$ cat src/rtl/extend_sign_if.sv
// Immediate-extension bus: decoded immediate field and mode in, registered 32-bit operand out.
//   in        [15:0] immediate field from the instruction
//   mode      [1:0]  00 sign, 01 zero, 10 upper, 11 branch offset
//   in_valid         qualifies in/mode for this cycle
//   out       [31:0] registered extended operand
//   out_valid        out holds a result captured from a valid input
//   out_neg          registered copy of out[31]
//   out_zero         registered, out is all zeros
interface extend_sign_if;
  localparam int unsigned IN_W  = 16;
  localparam int unsigned OUT_W = 32;

  logic [IN_W-1:0]  in;
  logic [1:0]       mode;
  logic             in_valid;
  logic [OUT_W-1:0] out;
  logic             out_valid;
  logic             out_neg;
  logic             out_zero;

  // Decoder side drives the immediate and consumes the operand.
  modport master (
    output in, mode, in_valid,
    input  out, out_valid, out_neg, out_zero
  );

  // Extension unit side.
  modport slave (
    input  in, mode, in_valid,
    output out, out_valid, out_neg, out_zero
  );
endinterface

$ cat src/rtl/extend_sign.sv
// Immediate-extension unit: turns a 16-bit immediate into a registered 32-bit
// ALU / address / branch-target operand, one clock after a valid input.
//   clk   system clock, rising edge
//   rst   asynchronous active-low reset
//   bus   extend_sign_if.slave (in, mode, in_valid -> out, out_valid, out_neg, out_zero)
module extend_sign (
  input  logic              clk,
  input  logic              rst,
  extend_sign_if.slave      bus
);
  localparam int unsigned IN_W  = 16;
  localparam int unsigned OUT_W = 32;

  localparam logic [1:0] MODE_SIGN   = 2'b00;
  localparam logic [1:0] MODE_ZERO   = 2'b01;
  localparam logic [1:0] MODE_UPPER  = 2'b10;
  localparam logic [1:0] MODE_BRANCH = 2'b11;

  logic [OUT_W-1:0] w_ext;
  logic [OUT_W-1:0] r_out;
  logic             r_out_valid;
  logic             r_out_neg;
  logic             r_out_zero;

  // Extension mux; pure bit manipulation, no arithmetic.
  always_comb begin
    w_ext = '0;
    unique case (bus.mode)
      MODE_SIGN:   w_ext = {{(OUT_W-IN_W){bus.in[IN_W-1]}}, bus.in};
      MODE_ZERO:   w_ext = {{(OUT_W-IN_W){1'b0}}, bus.in};
      MODE_UPPER:  w_ext = {bus.in, {(OUT_W-IN_W){1'b0}}};
      MODE_BRANCH: w_ext = {{(OUT_W-IN_W-2){bus.in[IN_W-1]}}, bus.in, 2'b00};
      default:     w_ext = '0;
    endcase
  end

  // Operand and flags load on valid, hold otherwise; out_valid is a one-cycle strobe.
  always_ff @(posedge clk or negedge rst) begin
    if (!rst) begin
      r_out       <= '0;
      r_out_valid <= 1'b0;
      r_out_neg   <= 1'b0;
      r_out_zero  <= 1'b1;
    end else begin
      r_out_valid <= bus.in_valid;
      if (bus.in_valid) begin
        r_out      <= w_ext;
        r_out_neg  <= w_ext[OUT_W-1];
        r_out_zero <= (w_ext == '0);
      end
    end
  end

  assign bus.out       = r_out;
  assign bus.out_valid = r_out_valid;
  assign bus.out_neg   = r_out_neg;
  assign bus.out_zero  = r_out_zero;
endmodule

$ cat src/flat_wrapper.sv
// flat-port wrapper written by rule: the top's interface ports become plain ports
module extend_sign_flat 
  (clk, rst, bus_in, bus_mode, bus_in_valid, bus_out, bus_out_valid, bus_out_neg, bus_out_zero);
  extend_sign_if bus_i ();
  input  logic clk;
  input  logic rst;
  input wire logic [$bits(bus_i.in)-1:0] bus_in;
  input wire logic [$bits(bus_i.mode)-1:0] bus_mode;
  input wire logic [$bits(bus_i.in_valid)-1:0] bus_in_valid;
  output wire logic [$bits(bus_i.out)-1:0] bus_out;
  output wire logic [$bits(bus_i.out_valid)-1:0] bus_out_valid;
  output wire logic [$bits(bus_i.out_neg)-1:0] bus_out_neg;
  output wire logic [$bits(bus_i.out_zero)-1:0] bus_out_zero;
  assign bus_i.in = bus_in;
  assign bus_i.mode = bus_mode;
  assign bus_i.in_valid = bus_in_valid;
  assign bus_out = bus_i.out;
  assign bus_out_valid = bus_i.out_valid;
  assign bus_out_neg = bus_i.out_neg;
  assign bus_out_zero = bus_i.out_zero;
  extend_sign u_core (.clk(clk), .rst(rst), .bus(bus_i));
endmodule
$ cat config.mk
export PLATFORM = ihp-sg13g2
export DESIGN_NAME = extend_sign_flat
export DESIGN_NICKNAME = d
export VERILOG_FILES = /design/src/rtl/extend_sign_if.sv /design/src/rtl/extend_sign.sv /design/src/flat_wrapper.sv
export SDC_FILE = /design/constraint.sdc
export NUM_CORES = 1
export LEC_CHECK = 0
export BUFFER_PORTS_ARGS = -buffer_cell sg13g2_buf_4
export CAP_MARGIN = 0
export CORE_MARGIN = 22
export CORE_UTILIZATION = 25
export CTS_BUF_LIST = sg13g2_buf_16
export DETAILED_ROUTE_END_ITERATION = 10
export GPL_ROUTABILITY_DRIVEN = 0
export HOLD_SLACK_MARGIN = 0.02
export SETUP_SLACK_MARGIN = 0.1
export SKIP_LAST_GASP = 1
export SYNTH_ARGS = -nofsm -noshare
export SYNTH_HDL_FRONTEND = slang
export SYNTH_SLANG_ARGS = --single-unit
$ cat constraint.sdc
create_clock -name clk -period 0.8 [get_ports clk]
set_input_delay 0.04 -clock clk [delete_from_list [all_inputs] [get_ports clk]]
set_output_delay 0.04 -clock clk [all_outputs]
set_load 0.01 [all_outputs]
$ cat ihp-sg13g2_excerpts/config.mk
# Some lines of ihp-sg13g2/config.mk
# The design's config.mk overrides what is set with ?=.
export DONT_USE_CELLS += \
sg13g2_lgcp_1 \
sg13g2_sighold \
sg13g2_slgcp_1 \
sg13g2_dfrbp_2
export IO_PLACER_V ?= Metal2
export IO_PLACER_H ?= Metal3
export MIN_ROUTING_LAYER    ?= Metal2
export MAX_ROUTING_LAYER    ?= Metal5
$ cat ihp-sg13g2_excerpts/tech.lef
# Some lines of ihp-sg13g2/lef/sg13g2_tech.lef
LAYER Metal2
  TYPE ROUTING ;
  DIRECTION VERTICAL ;
  PITCH 0.48 ;
  WIDTH 0.20 ;
END Metal2
LAYER Metal3
  TYPE ROUTING ;
  DIRECTION HORIZONTAL ;
  PITCH 0.42 ;
  WIDTH 0.20 ;
END Metal3
LAYER Metal4
  TYPE ROUTING ;
  DIRECTION VERTICAL ;
  PITCH 0.48 ;
  WIDTH 0.20 ;
END Metal4
LAYER Metal5
  TYPE ROUTING ;
  DIRECTION HORIZONTAL ;
  PITCH 0.42 ;
  WIDTH 0.20 ;
END Metal5
# Some lines of ihp-sg13g2/lef/sg13g2_stdcell.lef
SITE CoreSite
  CLASS CORE ;
  SIZE 0.48 BY 3.78 ;
END CoreSite
$ cat ihp-sg13g2_excerpts/setRC.tcl
# Some lines of ihp-sg13g2/setRC.tcl
# Resistance in kohm and capacitance in pF, per um of wire. Final timing uses extracted values instead.
set_layer_rc -layer Metal2 -resistance 2.53519E-03 -capacitance 1.69121E-04
set_layer_rc -layer Metal3 -resistance 1.54329E-03 -capacitance 1.82832E-04
set_layer_rc -layer Metal4 -resistance 6.31424E-04 -capacitance 1.66454E-04
set_layer_rc -layer Metal5 -resistance 6.84051E-04 -capacitance 8.57431E-05
set_wire_rc -signal -resistance 2.07259E-03 -capacitance 1.73072E-04
set_wire_rc -clock -resistance 2.48603E-03 -capacitance 1.44812E-04
$ cat ihp-sg13g2_excerpts/cells.lib
/* Excerpt of the cell library that the flow read, with its values unchanged. It holds, for a
   selection of cell families, the type with the most total area after synthesis. It also covers
   part of the worst setup path after layout. Delay tables are given for some arcs of that path, cut
   to the rows and columns near its slews and loads. Where several tables fit an arc's edges, the
   slowest sets its delay; tables that set no delay on this path are left out. Everything else is
   left out. */
/* ihp-sg13g2/lib/sg13g2_stdcell_typ_1p20V_25C.lib */
library (sg13g2_stdcell_typ_1p20V_25C) {
  delay_model : table_lookup;
  capacitive_load_unit (1,pf);
  leakage_power_unit : "1pW";
  time_unit : "1ns";
  voltage_unit : "1V";
  nom_temperature : 25;
  nom_voltage : 1.2;
  operating_conditions (sg13g2_stdcell_typ_1p20V_25C) {
    process : 1;
    temperature : 25;
    voltage : 1.2;
  }
  lu_table_template (TIMING_DELAY_7x7ds1) {
    variable_1 : input_net_transition;
    variable_2 : total_output_net_capacitance;
  }
  cell (sg13g2_a21oi_1) {
    area : 9.072;
    cell_leakage_power : 114.477;
    pin (Y) {
      direction : "output";
      function : "!((A1*A2)+B1)";
    }
    pin (A1) {
      direction : "input";
      capacitance : 0.00301392;
    }
    pin (A2) {
      direction : "input";
      capacitance : 0.00304949;
    }
    pin (B1) {
      direction : "input";
      capacitance : 0.00287829;
    }
  }
  cell (sg13g2_a22oi_1) {
    area : 10.8486;
    pin (Y) {
      direction : "output";
      function : "!((A1*A2)+(B1*B2))";
      timing () {
        related_pin : "B1";
        timing_sense : negative_unate;
        timing_type : combinational;
        when : "(A1 * !A2)";
        cell_fall (TIMING_DELAY_7x7ds1) {
          index_1 ("0.0186, 0.0966, 0.174");
          index_2 ("0.001, 0.0234");
          values ( \
            "0.0392895, 0.132523", \
            "0.0650739, 0.169775", \
            "0.0807496, 0.201356" \
          );
        }
      }
    }
    pin (A1) {
      direction : "input";
      capacitance : 0.00310361;
    }
    pin (A2) {
      direction : "input";
      capacitance : 0.00309569;
    }
    pin (B1) {
      direction : "input";
      capacitance : 0.00303787;
    }
    pin (B2) {
      direction : "input";
      capacitance : 0.00301539;
    }
  }
  cell (sg13g2_buf_4) {
    area : 14.5152;
    pin (X) {
      direction : "output";
      function : "A";
      timing () {
        related_pin : "A";
        timing_sense : positive_unate;
        timing_type : combinational;
        cell_fall (TIMING_DELAY_7x7ds1) {
          index_1 ("0.0186, 0.0966, 0.174");
          index_2 ("0.001, 0.0936");
          values ( \
            "0.0624446, 0.126646", \
            "0.0998451, 0.165055", \
            "0.124525, 0.191821" \
          );
        }
      }
    }
    pin (A) {
      direction : "input";
      capacitance : 0.00370215;
    }
  }
  cell (sg13g2_dfrbpq_1) {
    area : 48.9888;
    cell_leakage_power : 510.516;
    pin (Q) {
      direction : "output";
      function : "IQ";
    }
    pin (CLK) {
      direction : "input";
      capacitance : 0.00276968;
    }
    pin (D) {
      direction : "input";
      capacitance : 0.00141962;
    }
    pin (RESET_B) {
      direction : "input";
      capacitance : 0.00508666;
    }
    ff (IQ,IQN) {
      clear : "RESET_B'";
      clocked_on : "CLK";
      next_state : "D";
    }
  }
  cell (sg13g2_nor2_1) {
    area : 7.2576;
    cell_leakage_power : 82.9235;
    pin (Y) {
      direction : "output";
      function : "!(A+B)";
    }
    pin (A) {
      direction : "input";
      capacitance : 0.00304068;
    }
    pin (B) {
      direction : "input";
      capacitance : 0.00291906;
    }
  }
  cell (sg13g2_nor3_2) {
    area : 16.3296;
    pin (Y) {
      direction : "output";
      function : "!(A+B+C)";
      timing () {
        related_pin : "C";
        timing_sense : negative_unate;
        timing_type : combinational;
        cell_rise (TIMING_DELAY_7x7ds1) {
          index_1 ("0.0186, 0.0966");
          index_2 ("0.001, 0.0468");
          values ( \
            "0.0462979, 0.253526", \
            "0.0695274, 0.282839" \
          );
        }
      }
    }
    pin (A) {
      direction : "input";
      capacitance : 0.00575969;
    }
    pin (B) {
      direction : "input";
      capacitance : 0.0057518;
    }
    pin (C) {
      direction : "input";
      capacitance : 0.00557185;
    }
  }
  cell (sg13g2_o21ai_1) {
    area : 9.072;
    cell_leakage_power : 126.64;
    pin (Y) {
      direction : "output";
      function : "!((A1+A2)*B1)";
      timing () {
        related_pin : "A1";
        timing_sense : negative_unate;
        timing_type : combinational;
        cell_rise (TIMING_DELAY_7x7ds1) {
          index_1 ("0.0186, 0.0966, 0.174");
          index_2 ("0.001, 0.0234");
          values ( \
            "0.0668415, 0.223627", \
            "0.0953483, 0.256032", \
            "0.113884, 0.283765" \
          );
        }
      }
    }
    pin (A1) {
      direction : "input";
      capacitance : 0.00337155;
    }
    pin (A2) {
      direction : "input";
      capacitance : 0.0033406;
    }
    pin (B1) {
      direction : "input";
      capacitance : 0.00320963;
    }
  }
  cell (sg13g2_or4_1) {
    area : 14.5152;
    pin (X) {
      direction : "output";
      function : "(A+B+C+D)";
      timing () {
        related_pin : "A";
        timing_sense : positive_unate;
        timing_type : combinational;
        cell_fall (TIMING_DELAY_7x7ds1) {
          index_1 ("0.0186, 0.0966, 0.174");
          index_2 ("0.001, 0.0234, 0.039");
          values ( \
            "0.186325, 0.273292, 0.314355", \
            "0.21251, 0.299456, 0.341238", \
            "0.231399, 0.318971, 0.360401" \
          );
        }
      }
    }
    pin (A) {
      direction : "input";
      capacitance : 0.00258785;
    }
    pin (B) {
      direction : "input";
      capacitance : 0.00249715;
    }
    pin (C) {
      direction : "input";
      capacitance : 0.00246439;
    }
    pin (D) {
      direction : "input";
      capacitance : 0.00238229;
    }
  }
}
# ---- After elaboration in Yosys (flattened, before gate mapping)
# Index checks and enable logic that the tools add are counted.
dict set report op_classes {
  shifts 0
  multipliers 0
  div 0
  n_mux 1
  magnitude_cmp 0
  bitwise 0
  add_sub_neg 0
  reduce_logical 2
  n_eq_ne 3
}
# op count
set ops {}
lappend ops {{$pmux 32 s4} 1}
lappend ops {{$logic_not 32->1} 1}
lappend ops {{$eq 2x2->1 const B} 2}
lappend ops {{$eq 2x1->1 const B} 1}
lappend ops {{$logic_not 2->1} 1}
dict set report totals {
  latchBits 0
  romBits 0
  elab_cells 10
  in_bits 21
  regBits 35
  ram_bits 0
  mem_count 0
}

# ---- Depth between registers and ports, before layout
dict set report depth {
  word_depth 3
  depth_mapped 6
  depth_no_buf 5
}

# ---- Least setup slack after synthesis
# No wires, ideal clock.
dict set report synth_timing {
  path_type {input port to flip-flop}
  from {in bus_in[2]}
  to {reg u_core.r_out_zero, in the netlist u_core.bus.out_zero}
  path_buffers 0
  t_arrival_ps 584
  stages 5
  setup_ps 126
  required_time_ps 674
  setup_slack_ps 90
  path_cell_list {or4_1 nor3_2 a22oi_1 o21ai_1 a22oi_1}
}
dict set report synth_via {
  elab_chain_cells 2
}
# element line_no
set synth_lines {}
lappend synth_lines {{start, declared} flat_wrapper.sv:7} ;# input wire logic [$bits(bus_i.in)-1:0] bus_in;
lappend synth_lines {{$pmux 32 s4} extend_sign.sv:28} ;# unique case (bus.mode)
lappend synth_lines {{$logic_not 32->1} extend_sign.sv:49} ;# r_out_zero <= (w_ext == '0);
lappend synth_lines {{end signal, assigned} extend_sign.sv:49}
lappend synth_lines {{end, declared} extend_sign.sv:23} ;# logic r_out_zero;
# No other way between the ends.
# A chain may end at the register's enable or synchronous reset.

# ---- Worst setup path after layout
# Same ends and word-level chain as after synthesis.

# ---- Use of the excerpt's cells after synthesis
# cell_type count area_um2
set synth_cell_usage {}
lappend synth_cell_usage {dfrbpq_1 34 1665.6}
lappend synth_cell_usage {a21oi_1 44 399.2}
lappend synth_cell_usage {nor2_1 30 217.7}
lappend synth_cell_usage {a22oi_1 17 184.4}
lappend synth_cell_usage {o21ai_1 19 172.4}
lappend synth_cell_usage {nor3_2 3 49.0}
lappend synth_cell_usage {buf_4 1 14.5}
lappend synth_cell_usage {or4_1 1 14.5}
lappend synth_cell_usage {{other types (15)} 52 439.1}
lappend synth_cell_usage {total 201 3156.4}

# ---- Slew, load and delay along the final worst setup path
# Loads are pin plus wire capacitance. Wire resistance can move a delay away from a plain table lookup.
dict set report layout_path_start {
  path_type {input port to flip-flop}
  input_arrival_ns 0.0400
}
# cell_type arc edges wire_delay_in_ns input_transition_ns fanout output_load_pF cell_delay_ns out_arrival_ns
set layout_path_arcs {}
lappend layout_path_arcs {buf_4 A->X fall->fall 0.0001 0.0002 2 0.0135 0.0622 0.1023}
lappend layout_path_arcs {or4_1 A->X fall->fall 0.0003 0.0243 2 0.0132 0.2355 0.3381}
lappend layout_path_arcs {nor3_2 C->Y fall->rise 0.0001 0.0741 2 0.0101 0.1046 0.4428}
lappend layout_path_arcs {a22oi_1 A2->Y rise->fall 0.0001 0.1027 1 0.0041 0.0942 0.5371}
lappend layout_path_arcs {o21ai_1 A1->Y fall->rise 0.0000 0.0574 1 0.0049 0.1086 0.6457}
lappend layout_path_arcs {a22oi_1 B1->Y rise->fall 0.0000 0.0861 1 0.0023 0.0676 0.7134}
dict set report layout_path_end {
  t_arrival_ns 0.7134
  required_time_ns 0.8362
  setup_slack_ns 0.1227
}

==> impl_metrics.yaml <==
outcome:
  status: "complete, no violations"
setup_path:
  cpMostUsedCell: "a22oi_1"
  arrival_ps: 710
  startpoint_type: "input port"
  worstPathCellList: "buf_4, or4_1, nor3_2, a22oi_1, o21ai_1, a22oi_1"
  path_class: "in -> reg"
  cp.required_ps: 840
  slowest_delay_ps: 240
  end_kind: "flop"
  crit_path_max_fanout: 2
  slowest_stage: "or4_1"
logic_synthesis:
  yosys-top-cells-area: "dfrbpq_1, a21oi_1, nor2_1, a22oi_1, o21ai_1"
  synth-seq-area-share_pct: 52.8
  syn_inst: 201
  syn_area_per_cell_sq_um: 15.7
  synthFlopType: "dfrbpq_1"
  yosys_register_bits: 34
  synth_top_area_share_pct: 52.8
  syn_area_sq_um: 3160
  yosys_warnings: 1
  synth.distinct_cells: 23
  yosys.area.top_type: "dfrbpq_1"
  syn_nets: 222
floorplan:
  placementRows: 29
  taps: 0
  die_x_um: 156
  die_area_sq_um: 24500
  start_util_pct: 25.8
  core_sq_um: 12300
  die_h_um: 156
  ios: 56
global_route:
  grt_max_degree: 9
  overflow: 0
  antenna_found_initial: 0
  track_usage_pct: 4.58
  grt_pass1_vias: 1768
  grt_pass1_wl_mm: 11.9
place:
  dp_hpwl_mm: 6.42
  dpl_cell_area_sq_um: 4080
  port_buffers: 55
clocking:
  clk_path_buf_depth: 2
  cts_root_buf: "buf_16"
  postCtsSetupBuffers: 0
  insertion_delay_ps: 160
  cts_buffers: 9
  clkTransAtPathRegs_ps: 20
  h-tree-depth: 3
  cts.sinks: 34
  hold_buffers: 0
  cts_tree: "built"
  cts_resized: 0
cells_and_area:
  drive_above_1_share_pct: 26.6
  area_delta_synth_final_pct: 43.2
  final_cell_mix: "buf_4, a21oi_1, dfrbpq_1, nor2_1, buf_1"
  nets: 307
  diodes: 0
  final_util_pct: 36.9
  final_area_sq_um: 4520
  final_common_cell: "buf_4"
sta:
  fin_crit_sh_pct: 84.7
  slew_headroom_pct: 93.7
  drv_fanout: 0
  timing.hold.ws_ps: 103
  skew_ps: 0
  final_hold_viol_count: 0
  rsz0062_at_grt: "false"
  setup_viol_count_final: 0
  period_minus_slack_ps: 677
  worstMarginPinSlew_ps: 157
  finalMaxSlewViolations: 0
  clock.fmax_mhz: 1480
detailed_routing:
  remaining_drc_errors: 0
  routed_wl_mm: 7.85
  drt-pass1-iter-count: 4
  vias_per_cell: 5.85
  antenna_left: 0
  post_drt_wl_per_cell_um: 27.1
  drtIter0Drc: 75
  vias: 1696
power_and_ir_drop:
  ir_drop_uv: 12500
  power_leakage_nw: 514
  powerDensity_nw_per_um2: 1190
run:
  max_cap_viol_count: 0
hold_path:
  hp-class: "in -> async"
[layer usage]
| layer | vias to the layer above | track usage (%) | wire, um |
|---|---|---|---|
| Metal5 | - | 0 | 0 |
| Metal4 | 0 | 0 | 229 |
| Metal3 | 34 | 7.84 | 3740 |
| Metal2 | 763 | 10.8 | 3880 |
| Metal1 | 899 | - | - |
[report_power, final]
group / total (mW) / switching [mW] / internal [mW]
Combinational: 0.616 / 0.300 / 0.316
Sequential: 2.51 / 0.0599 / 2.45
Clock: 2.27 / 0.618 / 1.65
Total: 5.40 / 0.978 / 4.42
[Yosys cell counts, types with 2 or more instances]
master	instances
o21ai_1	19
nand3_1	2
a21o_1	2
buf_2	5
nor2_1	30
nor3_1	2
nand2_1	2
a22oi_1	17
mux2_1	2
inv_1	20
buf_1	10
nor3_2	3
dfrbpq_1	34
a21oi_1	44
[sequential cells by signal, indices dropped and copies added, names as in the netlist]
register / flops
u_core.bus.out: 31
u_core.bus.out_neg: 1
u_core.bus.out_valid: 1
u_core.bus.out_zero: 1
[area by class of cell]
cell class,instances,area (sq um)
clock buffers,9,408
clock inverters,6,32.7
fillers,800,7740
inverters,20,109
multi-input cells,130,1230
flip-flops and latches,34,1670
repair buffers,91,1080
[kinds of logic after synthesis]
kind of cell | synth area share, %
flops | 52.8
mux | 1.15
simple gates | 12.9
compound gates | 24.8
buf+inv | 8.39
[stage by stage]
stage	setup slack [ps]	setup TNS, ps	power (mW)	instances
floorplan	90.2	0	2.75	201
global placement	-18.2	-18.2	3.15	275
detailed placement	-33.4	-33.4	3.16	275
CTS	143	0	5.47	290
global route	102	0	5.60	290
finish	123	0	5.40	290
[critical path, delay by kind of cell]
kind | cells | cell delay, ps
AOI/OAI and AO/OA | 3 | 270
and+or+nand+nor | 2 | 340
buffers and inverters | 1 | 60
[path summary, 6_finish.rpt]
kind	cells past startpoint	start	to	slack [ps]
worst max-delay path	6	bus_in[2]	u_core.bus.out_zero	120
min in group clk	3	bus_in[5]	u_core.bus.out[7]	120
worst max register to register	2	u_core.bus.out[17]	u_core.bus.out[17]	360
worst min-delay path	1	rst	u_core.bus.out[30]	100
worst min register to register	2	u_core.bus.out[25]	u_core.bus.out[25]	300
max in group asynchronous	2	rst	u_core.bus.out[15]	480
(Power assumes the default switching activity.)
